This design was run with modified .lib files in place of the original ASAP7 PDK's. Gate delays, capacitances and power were changed (see the excerpt below), so these are not the results of the original ASAP7. The PDK's .lef, .gds and wire RC files are unchanged.

$ cat config.mk
export PLATFORM = asap7
export DESIGN_NAME = riscv32ima_mem_wb
export DESIGN_NICKNAME = d
export VERILOG_FILES = /design/src/rtl/riscv32ima_pkg.sv /design/src/rtl/riscv32ima_lsu_align.sv /design/src/rtl/riscv32ima_mem_wb.sv
export SDC_FILE = /design/constraint.sdc
export NUM_CORES = 1
export LEC_CHECK = 0
export BUFFER_PORTS_ARGS = -buffer_cell BUFx2_ASAP7_75t_R
export CORE_UTILIZATION = 30
export CORNER = TC
export DETAILED_ROUTE_END_ITERATION = 8
export GPL_TIMING_DRIVEN = 0
export SYNTH_ARGS = -nofsm -noshare
export SYNTH_HDL_FRONTEND = slang
export SYNTH_HIERARCHICAL = 1
export SYNTH_MINIMUM_KEEP_SIZE = 0
export SYNTH_SLANG_ARGS = --single-unit
export TC_NLDM_LIB_FILES = /design/modified/asap7sc7p5t_AO_RVT_TT_nldm_211120.lib /design/modified/asap7sc7p5t_INVBUF_RVT_TT_nldm_220122.lib /design/modified/asap7sc7p5t_OA_RVT_TT_nldm_211120.lib /design/modified/asap7sc7p5t_SIMPLE_RVT_TT_nldm_211120.lib /design/modified/asap7sc7p5t_SEQ_RVT_TT_nldm_220123.lib
export TNS_END_PERCENT = 50
$ cat constraint.sdc
# times in ps, capacitances in fF
create_clock -name clk -period 350 [get_ports clk]
set_input_delay 52.5 -clock clk [delete_from_list [all_inputs] [get_ports clk]]
set_output_delay 52.5 -clock clk [all_outputs]
set_load 2 [all_outputs]
$ cat src/rtl/riscv32ima_pkg.sv
// Shared opcode and func3 encodings, plus the memory-stage FSM state type.
package riscv32ima_pkg;

    localparam logic [6:0] OPC_LOAD     = 7'b0000011;
    localparam logic [6:0] OPC_STORE    = 7'b0100011;
    localparam logic [6:0] OPC_OP       = 7'b0110011;
    localparam logic [6:0] OPC_OP_IMM   = 7'b0010011;
    localparam logic [6:0] OPC_LUI      = 7'b0110111;
    localparam logic [6:0] OPC_AUIPC    = 7'b0010111;
    localparam logic [6:0] OPC_JAL      = 7'b1101111;
    localparam logic [6:0] OPC_JALR     = 7'b1100111;
    localparam logic [6:0] OPC_BRANCH   = 7'b1100011;
    localparam logic [6:0] OPC_MISC_MEM = 7'b0001111;
    localparam logic [6:0] OPC_SYSTEM   = 7'b1110011;

    localparam logic [2:0] F3_B  = 3'b000;
    localparam logic [2:0] F3_H  = 3'b001;
    localparam logic [2:0] F3_W  = 3'b010;
    localparam logic [2:0] F3_BU = 3'b100;
    localparam logic [2:0] F3_HU = 3'b101;

    typedef enum logic [1:0] {
        IDLE = 2'd0,
        REQ  = 2'd1,
        RESP = 2'd2
    } mem_state_t;

    function automatic logic writes_rd(input logic [6:0] opc);
        return (opc == OPC_OP) || (opc == OPC_OP_IMM) || (opc == OPC_LUI) ||
               (opc == OPC_AUIPC) || (opc == OPC_JAL) || (opc == OPC_JALR);
    endfunction

endpackage

$ cat src/rtl/riscv32ima_lsu_align.sv
// Byte-lane logic for the data-memory port: store enables/replication,
// alignment and func3 legality, and load lane extract with sign/zero extension.
module riscv32ima_lsu_align
    import riscv32ima_pkg::*;
(
    input  logic [2:0]  i_func3,
    input  logic [1:0]  i_addr_lo,
    input  logic        i_is_store,
    input  logic [31:0] i_wdata,
    input  logic [31:0] i_rdata,
    output logic [3:0]  o_be,
    output logic [31:0] o_wdata,
    output logic        o_fault,
    output logic [31:0] o_load_data
);

    logic [7:0]  w_byte;
    logic [15:0] w_half;

    always_comb begin
        w_byte = i_rdata[7:0];
        case (i_addr_lo)
            2'd0: w_byte = i_rdata[7:0];
            2'd1: w_byte = i_rdata[15:8];
            2'd2: w_byte = i_rdata[23:16];
            2'd3: w_byte = i_rdata[31:24];
            default: w_byte = i_rdata[7:0];
        endcase
        w_half = i_addr_lo[1] ? i_rdata[31:16] : i_rdata[15:0];
    end

    always_comb begin
        o_be        = 4'b1111;
        o_wdata     = i_wdata;
        o_fault     = 1'b0;
        o_load_data = i_rdata;
        if (i_is_store) begin
            case (i_func3)
                F3_B: begin
                    o_be    = 4'b0001 << i_addr_lo;
                    o_wdata = {4{i_wdata[7:0]}};
                end
                F3_H: begin
                    o_be    = i_addr_lo[1] ? 4'b1100 : 4'b0011;
                    o_wdata = {2{i_wdata[15:0]}};
                    o_fault = i_addr_lo[0];
                end
                F3_W:    o_fault = |i_addr_lo;
                default: o_fault = 1'b1;
            endcase
        end else begin
            // Loads always fetch the full word; the lane is picked on return.
            case (i_func3)
                F3_B:  o_load_data = {{24{w_byte[7]}}, w_byte};
                F3_BU: o_load_data = {24'd0, w_byte};
                F3_H: begin
                    o_load_data = {{16{w_half[15]}}, w_half};
                    o_fault     = i_addr_lo[0];
                end
                F3_HU: begin
                    o_load_data = {16'd0, w_half};
                    o_fault     = i_addr_lo[0];
                end
                F3_W:    o_fault = |i_addr_lo;
                default: o_fault = 1'b1;
            endcase
        end
    end

endmodule

$ cat src/rtl/riscv32ima_mem_wb.sv
// Memory-access / writeback stage: retires ALU ops in one cycle, runs one
// load or store at a time over req/gnt/rvalid, and drives the registered wback bus.
module riscv32ima_mem_wb
    import riscv32ima_pkg::*;
#(
    parameter int ADDR_WIDTH     = 32,
    parameter int REG_ADDR_WIDTH = 5,
    parameter int REG_DATA_WIDTH = 32,
    parameter int OPCODE_WIDTH   = 7,
    parameter int FUNC3_WIDTH    = 3
) (
    input  logic                      clk,
    input  logic                      nrst,
    input  logic                      alu_valid,
    output logic                      alu_ready,
    input  logic [OPCODE_WIDTH-1:0]   alu_opcode,
    input  logic [FUNC3_WIDTH-1:0]    alu_func3_opcode,
    input  logic [REG_ADDR_WIDTH-1:0] alu_dst_addr,
    input  logic [REG_ADDR_WIDTH-1:0] alu_src_addr,
    input  logic [ADDR_WIDTH-1:0]     alu_mem_addr,
    input  logic [REG_DATA_WIDTH-1:0] alu_data,
    output logic                      dmem_req,
    output logic                      dmem_we,
    output logic [ADDR_WIDTH-1:0]     dmem_addr,
    output logic [3:0]                dmem_be,
    output logic [31:0]               dmem_wdata,
    input  logic                      dmem_gnt,
    input  logic                      dmem_rvalid,
    input  logic [31:0]               dmem_rdata,
    output logic                      mem_fault,
    output logic                      wback_reg_wen,
    output logic [REG_ADDR_WIDTH-1:0] wback_reg_addr,
    output logic [REG_DATA_WIDTH-1:0] wback_reg_data,
    output mem_state_t                dbg_state,
    output logic [REG_ADDR_WIDTH-1:0] dbg_src_addr
);

    // Handshake: an instruction is consumed on a cycle where alu_valid and
    // alu_ready are both high; alu_ready is high only in IDLE, and
    // dmem_req stays high with stable fields until the cycle dmem_gnt is seen.
    mem_state_t                r_state, w_state_n;
    logic                      r_we;
    logic [FUNC3_WIDTH-1:0]    r_func3;
    logic [REG_ADDR_WIDTH-1:0] r_dst;
    logic [ADDR_WIDTH-1:0]     r_addr;
    logic [3:0]                r_be;
    logic [31:0]               r_wdata;
    logic [REG_ADDR_WIDTH-1:0] r_src_addr;
    logic                      r_wen, w_wen_n;
    logic [REG_ADDR_WIDTH-1:0] r_wb_addr, w_wb_addr_n;
    logic [REG_DATA_WIDTH-1:0] r_wb_data, w_wb_data_n;
    logic                      r_fault, w_fault_n;

    logic                      w_accept, w_is_load, w_is_store, w_mem_op;
    logic [FUNC3_WIDTH-1:0]    w_sel_func3;
    logic [1:0]                w_sel_addr_lo;
    logic                      w_sel_store;
    logic [3:0]                w_be;
    logic [31:0]               w_wdata, w_load_data;
    logic                      w_fault;

    assign w_accept   = alu_valid && (r_state == IDLE);
    assign w_is_load  = (alu_opcode == OPC_LOAD);
    assign w_is_store = (alu_opcode == OPC_STORE);
    assign w_mem_op   = w_is_load || w_is_store;

    // In IDLE the lane logic checks the incoming op; otherwise it serves the latched one.
    assign w_sel_func3   = (r_state == IDLE) ? alu_func3_opcode : r_func3;
    assign w_sel_addr_lo = (r_state == IDLE) ? alu_mem_addr[1:0] : r_addr[1:0];
    assign w_sel_store   = (r_state == IDLE) ? w_is_store : r_we;

    riscv32ima_lsu_align u_align (
        .i_func3     (w_sel_func3),
        .i_addr_lo   (w_sel_addr_lo),
        .i_is_store  (w_sel_store),
        .i_wdata     (alu_data),
        .i_rdata     (dmem_rdata),
        .o_be        (w_be),
        .o_wdata     (w_wdata),
        .o_fault     (w_fault),
        .o_load_data (w_load_data)
    );

    always_ff @(posedge clk) begin
        if (!nrst) begin
            r_state   <= IDLE;
            r_wen     <= 1'b0;
            r_wb_addr <= '0;
            r_wb_data <= '0;
            r_fault   <= 1'b0;
        end else begin
            r_state   <= w_state_n;
            r_wen     <= w_wen_n;
            r_wb_addr <= w_wb_addr_n;
            r_wb_data <= w_wb_data_n;
            r_fault   <= w_fault_n;
        end
    end

    always_comb begin
        w_state_n   = r_state;
        w_wen_n     = 1'b0;
        w_wb_addr_n = r_wb_addr;
        w_wb_data_n = r_wb_data;
        w_fault_n   = 1'b0;
        case (r_state)
            IDLE: begin
                if (w_accept) begin
                    if (w_mem_op) begin
                        if (w_fault) w_fault_n = 1'b1;
                        else         w_state_n = REQ;
                    end else if (writes_rd(alu_opcode)) begin
                        w_wen_n     = (alu_dst_addr != '0);
                        w_wb_addr_n = alu_dst_addr;
                        w_wb_data_n = alu_data;
                    end
                end
            end
            REQ: begin
                if (dmem_gnt) w_state_n = r_we ? IDLE : RESP;
            end
            RESP: begin
                if (dmem_rvalid) begin
                    w_state_n   = IDLE;
                    w_wen_n     = (r_dst != '0);
                    w_wb_addr_n = r_dst;
                    w_wb_data_n = w_load_data;
                end
            end
            default: w_state_n = IDLE;
        endcase
    end

    always_ff @(posedge clk) begin
        if (!nrst) begin
            r_we       <= 1'b0;
            r_func3    <= '0;
            r_dst      <= '0;
            r_addr     <= '0;
            r_be       <= '0;
            r_wdata    <= '0;
            r_src_addr <= '0;
        end else if (w_accept) begin
            r_src_addr <= alu_src_addr;
            if (w_mem_op && !w_fault) begin
                r_we    <= w_is_store;
                r_func3 <= alu_func3_opcode;
                r_dst   <= alu_dst_addr;
                r_addr  <= alu_mem_addr;
                r_be    <= w_is_store ? w_be : 4'b1111;
                r_wdata <= w_is_store ? w_wdata : 32'd0;
            end
        end
    end

    assign alu_ready      = (r_state == IDLE);
    assign dmem_req       = (r_state == REQ);
    assign dmem_we        = r_we;
    assign dmem_addr      = {r_addr[ADDR_WIDTH-1:2], 2'b00};
    assign dmem_be        = r_be;
    assign dmem_wdata     = r_wdata;
    assign mem_fault      = r_fault;
    assign wback_reg_wen  = r_wen;
    assign wback_reg_addr = r_wb_addr;
    assign wback_reg_data = r_wb_data;
    assign dbg_state      = r_state;
    assign dbg_src_addr   = r_src_addr;

endmodule

$ cat asap7_excerpts/config.mk
# Some lines of asap7/config.mk
# The design's config.mk overrides what is set with ?=.
export DONT_USE_CELLS          = *x1p*_ASAP7* *xp*_ASAP7*
export DONT_USE_CELLS          += SDF* ICG*
export MIN_ROUTING_LAYER       ?= M2
export MIN_CLK_ROUTING_LAYER   ?= M4
export MAX_ROUTING_LAYER       ?= M7
$ cat asap7_excerpts/tech.lef
# Some lines of asap7/lef/asap7_tech_1x_201209.lef
LAYER M1
  TYPE ROUTING ;
  DIRECTION VERTICAL ;
  PITCH 0.036 ;
  WIDTH 0.018 ;
END M1
LAYER M2
  TYPE ROUTING ;
  DIRECTION HORIZONTAL ;
  WIDTH 0.018 ;
  PITCH 0.045 0.036 ;
END M2
LAYER M3
  TYPE ROUTING ;
  DIRECTION VERTICAL ;
  PITCH 0.036 ;
  WIDTH 0.018 ;
END M3
LAYER M4
  TYPE ROUTING ;
  DIRECTION HORIZONTAL ;
  PITCH 0.048 ;
  WIDTH 0.024 ;
END M4
LAYER M5
  TYPE ROUTING ;
  DIRECTION VERTICAL ;
  PITCH 0.048 ;
  WIDTH 0.024 ;
END M5
LAYER M6
  TYPE ROUTING ;
  DIRECTION HORIZONTAL ;
  PITCH 0.064 ;
  WIDTH 0.032 ;
END M6
LAYER M7
  TYPE ROUTING ;
  DIRECTION VERTICAL ;
  PITCH 0.064 ;
  WIDTH 0.032 ;
  TYPE ROUTING ;
  DIRECTION VERTICAL ;
END M7
# Some lines of asap7/lef/asap7sc7p5t_28_R_1x_220121a.lef
SITE asap7sc7p5t
  CLASS CORE ;
  SIZE 0.054 BY 0.270 ;
END asap7sc7p5t
$ cat asap7_excerpts/setRC.tcl
# Some lines of asap7/setRC.tcl
# kohm/um and fF/um, for estimates until the routed wires are extracted.
set_layer_rc -layer M2 -resistance 4.62311E-02 -capacitance 1.84542E-01
set_layer_rc -layer M3 -resistance 3.63251E-02 -capacitance 1.53955E-01
set_layer_rc -layer M4 -resistance 2.03083E-02 -capacitance 1.89434E-01
set_layer_rc -layer M5 -resistance 1.93005E-02 -capacitance 1.71593E-01
set_layer_rc -layer M6 -resistance 1.18619E-02 -capacitance 1.76146E-01
set_layer_rc -layer M7 -resistance 1.25311E-02 -capacitance 1.47030E-01
set_wire_rc -signal -resistance 3.23151E-02 -capacitance 1.73323E-01
set_wire_rc -clock -resistance 5.13971E-02 -capacitance 1.44549E-01
$ cat asap7_excerpts/modified/cells.lib
/* modified .lib: these are not the original PDK's values */
/* An excerpt, not the whole library; the values are the modified ones that the flow read. It holds,
   for a selection of cell families, the type with the most instances after synthesis of the first
   run. Some cells of the worst setup path after layout of the first run are included. Delay tables
   are given for some arcs of that path, cut to the rows and columns near its slews and loads. Where
   several tables fit an arc's edges, the slowest sets its delay; tables that set no delay on this
   path are left out. Further tables are examples, with their first few index points only. All files
   have the units and conditions of the first. Everything else is left out. */
/* /design/modified/asap7sc7p5t_AO_RVT_TT_nldm_211120.lib (modified) */
library (asap7sc7p5t_AO_RVT_TT_nldm_211120) {
  delay_model : table_lookup;
  capacitive_load_unit (1,ff);
  leakage_power_unit : "1pW";
  time_unit : "1ps";
  voltage_unit : "1V";
  nom_voltage : 0.7;
  lu_table_template (delay_template_7x7_x1) {
    variable_1 : input_net_transition;
    variable_2 : total_output_net_capacitance;
  }
  power_lut_template (power_template_7x7_x1) {
    variable_1 : input_transition_time;
    variable_2 : total_output_net_capacitance;
  }
  cell (AO21x1_ASAP7_75t_R) {
    area : 0.08748;
    leakage_power () {
      value : 140.746;
    }
    pin (Y) {
      direction : output;
      function : "(A1 * A2) + (B)";
      max_capacitance : 46.08;
      internal_power () {
        related_pin : "B";
        when : "(!A1 * !A2)";
        rise_power (power_template_7x7_x1) {
          index_1 ("5, 10, 20");
          index_2 ("0.72, 1.44, 2.88");
          values ( \
            "0.159694, 0.166099, 0.171343", \
            "0.153121, 0.159164, 0.164601", \
            "0.146681, 0.151774, 0.158635" \
          );
        }
      }
    }
    pin (A1) {
      direction : input;
      capacitance : 0.606067;
    }
    pin (A2) {
      direction : input;
      capacitance : 0.621322;
    }
    pin (B) {
      direction : input;
      capacitance : 0.622103;
    }
  }
  cell (AO22x1_ASAP7_75t_R) {
    area : 0.13122;
    pin (Y) {
      direction : output;
      function : "(A1 * A2) + (B1 * B2)";
      max_capacitance : 46.08;
      timing () {
        related_pin : "B2";
        timing_sense : positive_unate;
        timing_type : combinational;
        when : "(!A1 * A2 * B1)";
        cell_fall (delay_template_7x7_x1) {
          index_1 ("20, 40");
          index_2 ("0.72, 1.44");
          values ( \
            "17.6679, 19.7065", \
            "21.3431, 23.3957" \
          );
        }
      }
    }
    pin (A1) {
      direction : input;
      capacitance : 0.406882;
    }
    pin (A2) {
      direction : input;
      capacitance : 0.445348;
    }
    pin (B1) {
      direction : input;
      capacitance : 0.432656;
    }
    pin (B2) {
      direction : input;
      capacitance : 0.461552;
    }
  }
}
/* /design/modified/asap7sc7p5t_INVBUF_RVT_TT_nldm_220122.lib (modified) */
library (asap7sc7p5t_INVBUF_RVT_TT_nldm_211120) {
  lu_table_template (delay_template_7x7_x1) {
    variable_1 : input_net_transition;
    variable_2 : total_output_net_capacitance;
  }
  cell (BUFx2_ASAP7_75t_R) {
    area : 0.0729;
    leakage_power () {
      value : 144.612;
    }
    pin (Y) {
      direction : output;
      function : "A";
      max_capacitance : 92.16;
      timing () {
        related_pin : "A";
        timing_sense : positive_unate;
        timing_type : combinational;
        cell_rise (delay_template_7x7_x1) {
          index_1 ("5, 10");
          index_2 ("2.88, 5.76, 11.52");
          values ( \
            "18.8551, 24.4182, 35.0685", \
            "20.4454, 26.1104, 36.6973" \
          );
        }
      }
    }
    pin (A) {
      direction : input;
      capacitance : 0.582364;
    }
  }
  cell (INVx1_ASAP7_75t_R) {
    area : 0.04374;
    leakage_power () {
      value : 40.4155;
    }
    pin (Y) {
      direction : output;
      function : "!A";
      max_capacitance : 46.08;
      timing () {
        related_pin : "A";
        timing_sense : negative_unate;
        timing_type : combinational;
        cell_rise (delay_template_7x7_x1) {
          index_1 ("10, 20");
          index_2 ("0.72, 1.44");
          values ( \
            "6.87249, 9.17656", \
            "9.15863, 12.0622" \
          );
        }
      }
    }
    pin (A) {
      direction : input;
      capacitance : 0.68812;
    }
  }
}
/* /design/modified/asap7sc7p5t_OA_RVT_TT_nldm_211120.lib (modified) */
library (asap7sc7p5t_OA_RVT_TT_nldm_211120) {
  lu_table_template (delay_template_7x7_x1) {
    variable_1 : input_net_transition;
    variable_2 : total_output_net_capacitance;
  }
  power_lut_template (power_template_7x7_x1) {
    variable_1 : input_transition_time;
    variable_2 : total_output_net_capacitance;
  }
  cell (OA211x2_ASAP7_75t_R) {
    area : 0.11664;
    leakage_power () {
      value : 175.875;
    }
    pin (Y) {
      direction : output;
      function : "(A1 * B * C) + (A2 * B * C)";
      max_capacitance : 92.16;
      timing () {
        related_pin : "A2";
        timing_sense : positive_unate;
        timing_type : combinational;
        cell_rise (delay_template_7x7_x1) {
          index_1 ("20, 40, 80");
          index_2 ("1.44, 2.88, 5.76");
          values ( \
            "21.2933, 24.2532, 29.1451", \
            "25.2818, 28.2021, 33.1062", \
            "30.7951, 33.8116, 38.792" \
          );
        }
      }
      internal_power () {
        related_pin : "C";
        when : "(!A1 * A2 * B)";
        rise_power (power_template_7x7_x1) {
          index_1 ("5, 10, 20");
          index_2 ("1.44, 2.88, 5.76");
          values ( \
            "0.275501, 0.28455, 0.296113", \
            "0.272615, 0.281869, 0.294225", \
            "0.27056, 0.279104, 0.290717" \
          );
        }
      }
    }
    pin (A1) {
      direction : input;
      capacitance : 0.614996;
    }
    pin (A2) {
      direction : input;
      capacitance : 0.651304;
    }
    pin (B) {
      direction : input;
      capacitance : 0.496203;
    }
    pin (C) {
      direction : input;
      capacitance : 0.509612;
    }
  }
}
/* /design/modified/asap7sc7p5t_SIMPLE_RVT_TT_nldm_211120.lib (modified) */
library (asap7sc7p5t_SIMPLE_RVT_TT_nldm_211120) {
  lu_table_template (delay_template_7x7_x1) {
    variable_1 : input_net_transition;
    variable_2 : total_output_net_capacitance;
  }
  cell (AND3x1_ASAP7_75t_R) {
    area : 0.08748;
    leakage_power () {
      value : 82.6232;
    }
    pin (Y) {
      direction : output;
      function : "(A * B * C)";
      max_capacitance : 46.08;
      timing () {
        related_pin : "A";
        timing_sense : positive_unate;
        timing_type : combinational;
        cell_rise (delay_template_7x7_x1) {
          index_1 ("5, 10");
          index_2 ("0.72, 1.44");
          values ( \
            "14.8942, 17.4662", \
            "15.7753, 18.3795" \
          );
        }
      }
    }
    pin (A) {
      direction : input;
      capacitance : 0.60155;
    }
    pin (B) {
      direction : input;
      capacitance : 0.564075;
    }
    pin (C) {
      direction : input;
      capacitance : 0.563336;
    }
  }
  cell (NAND2x1_ASAP7_75t_R) {
    area : 0.08748;
    leakage_power () {
      value : 106.746;
    }
    pin (Y) {
      direction : output;
      function : "(!A) + (!B)";
      max_capacitance : 46.08;
    }
    pin (A) {
      direction : input;
      capacitance : 0.980281;
    }
    pin (B) {
      direction : input;
      capacitance : 0.980428;
    }
  }
  cell (NAND2x2_ASAP7_75t_R) {
    area : 0.1458;
    pin (Y) {
      direction : output;
      function : "(!A) + (!B)";
      max_capacitance : 92.16;
      timing () {
        related_pin : "B";
        timing_sense : negative_unate;
        timing_type : combinational;
        cell_rise (delay_template_7x7_x1) {
          index_1 ("20, 40");
          index_2 ("1.44, 2.88");
          values ( \
            "15.3339, 19.288", \
            "20.5032, 25.8169" \
          );
        }
      }
    }
    pin (A) {
      direction : input;
      capacitance : 1.90283;
    }
    pin (B) {
      direction : input;
      capacitance : 2.01912;
    }
  }
  cell (NOR2x1_ASAP7_75t_R) {
    area : 0.08748;
    leakage_power () {
      value : 108.323;
    }
    pin (Y) {
      direction : output;
      function : "(!A * !B)";
      max_capacitance : 46.08;
      timing () {
        related_pin : "A";
        timing_sense : negative_unate;
        timing_type : combinational;
        cell_rise (delay_template_7x7_x1) {
          index_1 ("5, 10, 20");
          index_2 ("0.72, 1.44, 2.88");
          values ( \
            "7.21701, 9.39869, 13.6966", \
            "8.38622, 10.5851, 14.9054", \
            "10.2426, 12.6894, 17.0329" \
          );
        }
      }
    }
    pin (A) {
      direction : input;
      capacitance : 1.14155;
    }
    pin (B) {
      direction : input;
      capacitance : 1.15959;
    }
  }
  cell (OR2x2_ASAP7_75t_R) {
    area : 0.08748;
    leakage_power () {
      value : 126.156;
    }
    pin (Y) {
      direction : output;
      function : "(A) + (B)";
      max_capacitance : 92.16;
      timing () {
        related_pin : "A";
        timing_sense : positive_unate;
        timing_type : combinational;
        cell_rise (delay_template_7x7_x1) {
          index_1 ("5, 10");
          index_2 ("1.44, 2.88, 5.76");
          values ( \
            "12.5224, 14.8057, 18.8904", \
            "13.7164, 16.0105, 20.0971" \
          );
        }
      }
    }
    pin (A) {
      direction : input;
      capacitance : 0.602993;
    }
    pin (B) {
      direction : input;
      capacitance : 0.619709;
    }
  }
  cell (TIELOx1_ASAP7_75t_R) {
    area : 0.04374;
    leakage_power () {
      value : 1.42381;
    }
    pin (L) {
      direction : output;
      function : "0";
    }
  }
}
/* /design/modified/asap7sc7p5t_SEQ_RVT_TT_nldm_220123.lib (modified) */
library (asap7sc7p5t_SEQ_RVT_TT_nldm_220123) {
  lu_table_template (delay_template_7x7) {
    variable_1 : input_net_transition;
    variable_2 : total_output_net_capacitance;
  }
  power_lut_template (passive_power_template_7x1) {
    variable_1 : input_transition_time;
  }
  cell (DFFHQNx1_ASAP7_75t_R) {
    area : 0.2916;
    leakage_power () {
      value : 227.44;
    }
    pin (QN) {
      direction : output;
      function : "IQN";
      max_capacitance : 46.08;
    }
    pin (CLK) {
      direction : input;
      capacitance : 0.536452;
      internal_power () {
        when : "(!D * !QN)";
        fall_power (passive_power_template_7x1) {
          index_1 ("5, 10");
          values ( \
            "0.625482, 0.621741" \
          );
        }
      }
    }
    pin (D) {
      direction : input;
      capacitance : 0.631469;
    }
    ff (IQN,IQNN) {
      clocked_on : "CLK";
      next_state : "!D";
    }
  }
  cell (DFFHQNx2_ASAP7_75t_R) {
    area : 0.30618;
    pin (QN) {
      direction : output;
      function : "IQN";
      max_capacitance : 92.16;
      timing () {
        related_pin : "CLK";
        timing_sense : non_unate;
        timing_type : rising_edge;
        cell_fall (delay_template_7x7) {
          index_1 ("5, 10, 20");
          index_2 ("2.88, 5.76, 11.52");
          values ( \
            "44.7228, 51.396, 61.1424", \
            "45.966, 52.638, 62.3854", \
            "48.3168, 54.9859, 64.734" \
          );
        }
      }
    }
    pin (CLK) {
      direction : input;
      capacitance : 0.536591;
    }
    pin (D) {
      direction : input;
      capacitance : 0.631703;
    }
    ff (IQN,IQNN) {
      clocked_on : "CLK";
      next_state : "!D";
    }
  }
}
# results with the modified .lib
# Cells and area after synthesis of the first run, for the excerpt's cell types

Cells by type:

| library cell                  | number | total area (um^2) |
|---|---|---|
| INVx1                         | 127    | 5.555 |
| DFFHQNx1                      | 123    | 35.867 |
| AO21x1                        | 106    | 9.273 |
| BUFx2                         | 97     | 7.071 |
| AND3x1                        | 95     | 8.311 |
| OA211x2                       | 80     | 9.331 |
| OR2x2                         | 43     | 3.762 |
| NAND2x1                       | 17     | 1.487 |
| AO22x1                        | 7      | 0.919 |
| NAND2x2                       | 3      | 0.437 |
| NOR2x1                        | 2      | 0.175 |
| TIELOx1                       | 1      | 0.044 |
| types not in the excerpt (22) | 175    | 18.954 |
| total                         | 876    | 101.185 |

# Cell delays on the worst setup path of the routed design of the first run

Extracted parasitics: loads include the wires, and delays are computed at the effective capacitance, not at the whole load.

Path type: flip-flop to flip-flop
Launch clock arrival: 79.0 ps

Arc by arc:

| library cell | pins      | transitions  | input wire delay (ps) | input slew (ps) | load (fF) | arc delay (ps) | arrival at the output (ps) |
|---|---|---|---|---|---|---|---|
| DFFHQNx2     | CLK to QN | rise to fall | 0.0                   | 15.5            | 6.57      | 55.1           | 134.0 |
| NAND2x2      | B to Y    | fall to rise | 0.5                   | 31.5            | 2.10      | 20.5           | 155.0 |
| BUFx3        | A to Y    | rise to rise | 0.1                   | 23.6            | 3.00      | 21.9           | 177.0 |
| INVx3        | A to Y    | rise to fall | 0.2                   | 12.4            | 4.32      | 8.2            | 185.4 |
| OA21x2       | A2 to Y   | fall to fall | 0.2                   | 10.6            | 6.49      | 24.5           | 210.2 |
| BUFx2        | A to Y    | fall to fall | 1.7                   | 22.1            | 7.50      | 31.8           | 243.7 |
| AO22x1       | B2 to Y   | fall to fall | 0.2                   | 29.7            | 0.81      | 19.7           | 263.5 |
| OA21x2       | A2 to Y   | fall to fall | 0.1                   | 7.6             | 3.16      | 19.9           | 283.5 |
| INVx1        | A to Y    | fall to rise | 0.7                   | 12.9            | 0.62      | 7.2            | 291.4 |
| AND3x1       | A to Y    | rise to rise | 0.0                   | 7.6             | 0.60      | 14.9           | 306.4 |
| BUFx2        | A to Y    | rise to rise | 0.0                   | 8.2             | 10.21     | 32.6           | 339.0 |
| BUFx3        | A to Y    | rise to rise | 0.8                   | 47.4            | 9.25      | 33.8           | 373.6 |
| OA211x2      | A2 to Y   | rise to rise | 3.8                   | 33.6            | 0.69      | 22.5           | 399.9 |

Arrival time: 399.9 ps
Required time: 418.9 ps
Setup slack: 19.0 ps

# results with the modified .lib
==> flow_metrics.tcl, run 1 <==
set metrics [dict create \
    die_w_um 20.4 \
    io_pins 238 \
    core_um2 331 \
    rsz0062_at_grt "false" \
    port_buffers 233 \
    outcome "completed" \
    layout_setup_ws_ps 19.0 \
    leakage_nw 135 \
    startpoint_type "flop" \
    ctsHtreeMaxLevel 4 \
    stdcell_count 1287 \
    hold_violations 0 \
    synth_top_area_cell "DFFHQNx1" \
    worst-setup-path-type "reg -> reg" \
    dp_cells 1244 \
    whs_ps 6.30 \
    fin_area_um2 128 \
    synthArstFlopShare 0 \
    rows 67 \
    final.setup_skew_ps 5.00 \
    place.gp.congestion 0.580 \
    min_period_over_period 0.946 \
    hp-class "in -> reg" \
    tns_ps 0 \
    synth_most_common_cell "INVx1" \
    p_per_area_mw_per_mm2 9680 \
    syn2layout_area_growth_pct 26.3 \
    min_period_ps 331 \
    clockBufferDepth 2 \
    cap_violations 0 \
    antenna_cells 0 \
    drive_gt1_frac 0.535 \
    wl_per_cell_um 2.50 \
    overflow 0 \
    cp.arrival_ps 400 \
    place_ws_ps -39.0 \
    yosys_warnings 33 \
    initial_core_util 0.306 \
    wl_um 3220 \
    setup_violations 0 \
    syn_inst 876 \
    syn_area_um2 101 \
    synth_top_area_share 0.354 \
    drc_errors 0 \
    clock_latency_ps 79 \
    cts_tree "done" \
    antenna_left 0 \
    place_area_um2 122 \
    synth.yosys.seq_area_share 0.354 \
    synth_area_per_cell_um2 0.116 \
    grt_pass1_wl_um 4610 \
    drt-initial-drc-count 199 \
    grt_max_degree 22 \
    synth.distinct_cells 34 \
    endpoint_kind "flop" \
    nFillCells 1816 \
    maxSlewHeadroom 0.690 \
    die_h_um 20.4 \
    root_buffer "BUFx4" \
    crit_required_ps 419 \
    power_mw 1.24 \
    dieArea_um2 415 \
    tightest_slew_ps 99.3 \
    final-max-slew-violation-count 0 \
    dr.pass1.iters 4 \
    grt_util_all_layers 0.0916 \
    vias 8928 \
    vdd_ir_drop_max_mv 3.70 \
    synth_common_cells "127 x INVx1, 123 x DFFHQNx1, 106 x AO21x1" \
    path_max_fanout 10 \
    synth_ff_type "DFFHQNx1" \
    vias_per_cell 6.94 \
    fmax_mhz 3020 \
    cts_buffers 17 \
    grt_pass1_vias 8318 \
    hpwl_um 2560 \
    final_util 0.386 \
    final_nets 1261 \
    clk_pin_slew_ps 16 \
    clock_sinks 123 \
    ys_ff_latch 123 \
    yosys-top-cells-area "DFFHQNx1 35%, OA211x2 9.2%, AO21x1 9.2%" \
]
[cell type report]
type,count,area [µm²],area share
Tie cell,2,0.0875,0.000685
Inverter,130,5.76,0.0451
Timing Repair Buffer,246,17.9,0.140
Multi-Input combinational cell,511,51.0,0.399
Buffer,109,8.54,0.0669
Sequential cell,123,35.9,0.281
Clock inverter,10,0.802,0.00627
Tap cell,134,3.91,0.0306
Clock buffer,22,3.91,0.0306
[critical path, stage by stage, from the launching register on]
cell	delay, ps
DFFHQNx2	55
NAND2x2	20
BUFx3	22
INVx3	8
OA21x2	25
BUFx2	32
AO22x1	20
OA21x2	20
INVx1	7
AND3x1	15
BUFx2	33
BUFx3	34
OA211x2	22
[registers in the layout, indices dropped and copies added (netlist names), 2 cells and up]
signal and cells:
wback_reg_data 32, r_func3 3, dmem_wdata 32, r_addr 32, dbg_state 2, wback_reg_addr 5, dmem_be 4, r_dst 5
dbg_src_addr 5
[cells in the final DEF (no fill, tap or decap), types with 7 or more instances in the layout]
cell	n
AND2x2	62
AND3x1	95
AO21x1	106
AO21x2	10
AO221x1	33
AO22x1	7
BUFx10	16
BUFx2	336
BUFx3	13
BUFx4f	7
DFFHQNx1	122
INVx1	127
NAND2x1	17
OA211x2	80
OA21x2	19
OA22x2	8
OR2x2	43
OR3x1	10
[power breakdown]
group	switching [mW]	internal [mW]
sequential	0.00126	0.462
clock	0.206	0.388
combinational	0.0669	0.113
total	0.275	0.963
[final timing paths]
path	startpoint	end	slack [ps]	depth (start not counted)
hold reg to reg	dmem_wdata[19]	dmem_wdata[19]	51	3
hold / removal	dmem_rvalid	dbg_state[1]	6	4
setup reg to reg	dbg_state[1]	r_dst[3]	19	12
setup / recovery	dbg_state[1]	r_dst[3]	19	12
[logic make-up after synthesis]
kind of cell           Yosys count  synth area share
AND/OR/NAND/NOR                241             0.213
AO/OA/AOI/OAI                  270             0.291
other                            1          0.000432
buffers and inverters          241             0.141
flip-flops                     123             0.354
[repair_timing]
item                       4_1_cts  5_1_grt
setup endpoints to repair       78        0
setup buffers                    1        0
hold endpoints to repair        12        0
hold buffers                    12        0
gates resized for setup          4        0
[per-layer routing]
metal | up-vias | global-route usage | part of all wire | routed length [µm]
M1 | 3482 | - | - | -
M2 | 4695 | 0.209 | 0.41 | 1320
M3 | 593 | 0.165 | 0.42 | 1370
M4 | 158 | 0.0393 | 0.10 | 322
M5 | 0 | 0.0384 | 0.063 | 204
M6 | 0 | 0 | 0 | 0
M7 | - | 0 | 0 | 0
(Power assumes the default switching activity.)
==> run 2, diff against run 1 <==
GPL_TIMING_DRIVEN = not set   (was 0)
SYNTH_HIERARCHICAL = not set   (was 1)
SYNTH_MINIMUM_KEEP_SIZE = not set   (was 0)
# results with the modified .lib
==> run 2 against run 1 <==
Compared with the run above: maximum frequency shrank 2.6%; register-to-register slack lost 9 ps; clock power shrank 3.5%; combinational power shrank 9%; die area grew 0.29%; sequential share of layout area grew 0.93 points; total power shrank 3.0%; non-clock buffer count shrank 74; largest cell class unchanged; largest power group unchanged; highest routed layer unchanged.
==> flow_metrics.tcl, run 2 <==
set metrics [dict create \
    min_period_over_period 0.971 \
    p_per_area_mw_per_mm2 9710 \
    endpoint_kind "flop" \
    min_period_ps 340 \
    startpoint_type "flop" \
    die_w_um 20.4 \
    synth.distinct_cells 33 \
    hold_violations 0 \
    tightest_slew_ps 165 \
    syn2layout_area_growth_pct 21.8 \
    fmax_mhz 2940 \
    vias 9000 \
    outcome "completed" \
    synth_most_common_cell "INVx1" \
    synthArstFlopShare 0 \
    synth_common_cells "127 x INVx1, 123 x DFFHQNx1, 100 x OA211x2" \
    synth_ff_type "DFFHQNx1" \
    rsz0062_at_grt "false" \
    grt_pass1_wl_um 4520 \
    cp.arrival_ps 414 \
    cts_buffers 17 \
    tns_ps 0 \
    clk_pin_slew_ps 15 \
    io_pins 238 \
    cp_cell_sequence "NAND2x2, INVx3, BUFx3, OA21x2, AO32x1, OR3x1, BUFx6f, OR2x2, OA211x2" \
    wl_um 3130 \
    synth_area_per_cell_um2 0.117 \
    crit_required_ps 424 \
    grt_util_all_layers 0.0886 \
    vdd_ir_drop_max_mv 3.85 \
    final-max-slew-violation-count 0 \
    ctsHtreeMaxLevel 4 \
    core_um2 332 \
    vias_per_cell 7.40 \
    drive_gt1_frac 0.500 \
    worst-setup-path-type "reg -> reg" \
    final_nets 1191 \
    antenna_left 0 \
    drc_errors 0 \
    final.setup_skew_ps 5.09 \
    yosys-top-cells-area "DFFHQNx1 35%, OA211x2 11%, AO21x1 6.9%" \
    setup_violations 0 \
    cap_violations 0 \
    clockBufferDepth 2 \
    antenna_cells 0 \
    yosys_warnings 1 \
    syn_inst 869 \
    slowest_delay_ps 54 \
    stdcell_count 1217 \
    synth.yosys.seq_area_share 0.353 \
    leakage_nw 127 \
    place.gp.congestion 0.594 \
    maxSlewHeadroom 0.483 \
    syn_area_um2 102 \
    synth_top_area_cell "DFFHQNx1" \
    clock_latency_ps 80 \
    dr.pass1.iters 4 \
    drt-initial-drc-count 370 \
    initial_core_util 0.306 \
    port_buffers 235 \
    slowest_stage "DFFHQNx2" \
    final_common_cell "BUFx2" \
    clock_sinks 123 \
    ys_ff_latch 123 \
    synth_top_area_share 0.353 \
    dieArea_um2 416 \
    rows 67 \
    hpwl_um 2370 \
    dp_cells 1158 \
    grt_pass1_vias 8098 \
    overflow 0 \
    die_h_um 20.4 \
    final_cell_mix "259 x BUFx2, 127 x INVx1, 122 x DFFHQNx1" \
    wl_per_cell_um 2.57 \
    path_max_fanout 82 \
    hp-class "in -> reg" \
    root_buffer "BUFx4" \
    cts_tree "done" \
    grt_max_degree 83 \
]
==> run 2: critical path: cells and delay by family (launching register included) <==
family	cells	cell delay, ps
flip-flops	1	54
AND/OR/NAND/NOR	3	84
AO/OA/AOI/OAI	3	76
buffers and inverters	3	84
==> run 2: what timing repair did <==
action	CTS	global route
gates resized for setup	0	1
hold endpoints to repair	20	5
hold buffers	20	5
setup endpoints to repair	0	34
setup buffers	0	1
==> run 2: per-layer routing <==
layer	part of all wire	vias to the layer above	routed length (µm)	track usage
M1	-	3423	-	-
M2	0.39	4768	1220	0.202
M3	0.45	646	1400	0.164
M4	0.11	163	336	0.0363
M5	0.058	0	181	0.0335
M6	0	0	0	0
M7	0	-	0	0
==> run 2: worst paths after layout <==
| check | end | from | slack [ps] | cells after the start |
|---|---|---|---|---|
| max | r_addr[2] | dbg_state[1] | 10 | 9 |
| max reg2reg | r_addr[2] | dbg_state[1] | 10 | 9 |
| min reg2reg | wback_reg_data[0] | wback_reg_data[0] | 45 | 2 |
| min | wback_reg_data[30] | dmem_rdata[30] | 5 | 3 |
==> run 2: cell families (layout without fill, tap and decap cells) <==
logic type,Yosys count,count (layout),synth area share
AOI/OAI and AO/OA,280,280,0.303
DFF,123,123,0.353
and+or+nand+nor,236,237,0.212
other,1,2,0.000431
buffers and inverters,229,441,0.131
==> run 2: per-stage QoR <==
step	power (mW)	setup slack (ps)	hold WS, ps	utilization	instance area, µm²
finish	1.20	10.3	4.51	0.372	124
CTS	1.21	11.6	0.00321	0.371	123
detailed placement	0.634	13.9	45.3	0.352	117
floorplan	0.576	57.9	49.9	-	102
global route	1.23	5.71	0.446	0.372	124
global placement	0.633	18.7	45.1	0.352	117
==> run 2: cell type report <==
class	count	area (µm²)
well taps	134	3.91
clock buffers	18	3.48
clock inverters	14	1.37
fillers	1693	208
inverters	128	5.63
tie cells	2	0.0875
multi-input cells	517	52.3
flip-flops and latches	123	35.9
repair buffers	281	21.0
==> run 2: power breakdown <==
group	internal (mW)	total [mW]	switching (mW)
Combinational	0.0971	0.164	0.0664
Clock	0.363	0.573	0.209
Sequential	0.463	0.464	0.00141
==> run 3, diff against run 2 <==
HOLD_SLACK_MARGIN = 3.0   (was not set)
SETUP_SLACK_MARGIN = 30.0   (was not set)
# results with the modified .lib
==> run 3 against run 2 <==
Compared with the run above: via count hardly changed; global-route usage hardly changed; sequential power about the same; largest power group unchanged; combinational power about the same; clock-buffer cell count stayed put; total power rose by 0.20%; wire length about the same; cell area increased by 0.67%; worst setup slack better by 25 ps; clock power barely moved.
==> flow_metrics.tcl, run 3 (same netlist as run 2, synthesis figures left out) <==
set metrics [dict create \
    cp_common_cell "OR2x2" \
    final_cell_mix "263 x BUFx2, 127 x INVx1, 122 x DFFHQNx1" \
    stdcell_count 1225 \
    ctsHtreeMaxLevel 4 \
    clockBufferDepth 2 \
    grt_max_degree 83 \
    vias 9003 \
    drive_gt1_frac 0.505 \
    cp.arrival_ps 389 \
    final.setup_skew_ps 5.13 \
    clock_latency_ps 80 \
    wl_per_cell_um 2.56 \
    grt_pass1_wl_um 4540 \
    io_pins 238 \
    slowest_delay_ps 48 \
    final-max-slew-violation-count 0 \
    port_buffers 235 \
    clk_pin_slew_ps 15 \
    final_nets 1199 \
    syn2layout_area_growth_pct 22.7 \
    startpoint_type "flop" \
    clock_sinks 123 \
    layout_setup_ws_ps 35.4 \
    tns_ps 0 \
    antenna_cells 0 \
    crit_required_ps 424 \
    dieArea_um2 416 \
    globalRoutem3Util 0.164 \
    final_util 0.375 \
    cap_violations 0 \
    drc_errors 0 \
    wl_um 3130 \
    min_period_ps 315 \
    worst-setup-path-type "reg -> reg" \
    slowest_stage "DFFHQNx2" \
    die_w_um 20.4 \
    endpoint_kind "flop" \
    hpwl_um 2370 \
    place_ws_ps 13.9 \
    fin_area_um2 125 \
    fmax_mhz 3180 \
    cts_tree "done" \
    setup_violations 0 \
    place_area_um2 117 \
    antenna_left 0 \
    power_mw 1.20 \
    final_common_cell "BUFx2" \
    path_max_fanout 82 \
    p_per_area_mw_per_mm2 9660 \
    min_period_over_period 0.899 \
    place.gp.congestion 0.594 \
    hold_violations 0 \
    overflow 0 \
    leakage_nw 128 \
    core_um2 332 \
    outcome "completed" \
    use_m4 0.0358 \
    root_buffer "BUFx4" \
    grt.m2_usage 0.204 \
    maxSlewHeadroom 0.534 \
    hp-class "in -> reg" \
    cts_buffers 17 \
    grt_busiest_layer "M2" \
    whs_ps 7.60 \
    rsz0062_at_grt "false" \
    vdd_ir_drop_max_mv 3.85 \
    tightest_slew_ps 149 \
    dr.pass1.iters 4 \
    cp_cell_sequence "NAND2x2, BUFx3, OR2x2, AOI22x1, AO32x1, OR3x1, BUFx10, OR2x2, OA211x2" \
    die_h_um 20.4 \
    rows 67 \
    grt_util_all_layers 0.0889 \
    drt-initial-drc-count 359 \
    initial_core_util 0.306 \
    vias_per_cell 7.35 \
    dp_cells 1158 \
    grt_pass1_vias 8152 \
]
[run 3: cell types whose count changed in the layout (fill, tap and decap cells not counted), sizes merged]
cell | previous run | this run
BUF | 299 | 307
[run 3: worst paths after layout]
check	start	slack [ps]	end	depth (start not counted)
worst min register to register	wback_reg_data[0]	45	wback_reg_data[0]	2
worst max-delay path	dbg_state[1]	35	r_addr[2]	9
worst max register to register	dbg_state[1]	35	r_addr[2]	9
worst min-delay path	alu_data[6]	8	dmem_wdata[6]	3
[run 3: routing by layer]
layer | share of wire | vias up | routed length (µm)
M7 | 0 | - | 0
M6 | 0 | 0 | 0
M5 | 0.058 | 0 | 183
M4 | 0.10 | 163 | 318
M3 | 0.45 | 606 | 1400
M2 | 0.39 | 4795 | 1230
M1 | - | 3439 | -
[run 3: worst max-delay path: cells and delay by family (launching register included)]
| kind | cells | cell delay [ps] |
|---|---|---|
| compound gates | 3 | 71 |
| flops | 1 | 48 |
| simple gates | 4 | 106 |
| buf+inv | 2 | 52 |
[run 3: cell type report]
| type | instances | area [µm²] |
|---|---|---|
| tie | 2 | 0.0875 |
| timing repair buffer | 289 | 21.7 |
| clock buffer | 18 | 3.48 |
| tap | 134 | 3.91 |
| fill | 1695 | 208 |
| inverter | 128 | 5.63 |
| clock inverter | 14 | 1.37 |
| sequential | 123 | 35.9 |
| multi-input combinational | 517 | 52.4 |
[run 3: report_power, final]
group | internal (mW) | switching (mW)
clock | 0.363 | 0.209
sequential | 0.463 | 0.00141
combinational | 0.0989 | 0.0669
total | 0.925 | 0.278
[run 3: repair_timing]
item                                    in CTS  in global routing
gates cloned                                 1                  0
hold buffers                                29                  0
endpoints found under the setup margin      65                 78
setup buffers                                0                  5
endpoints found under the hold margin       29                  0
pin swaps                                    1                  2
resized for setup                            4                  3
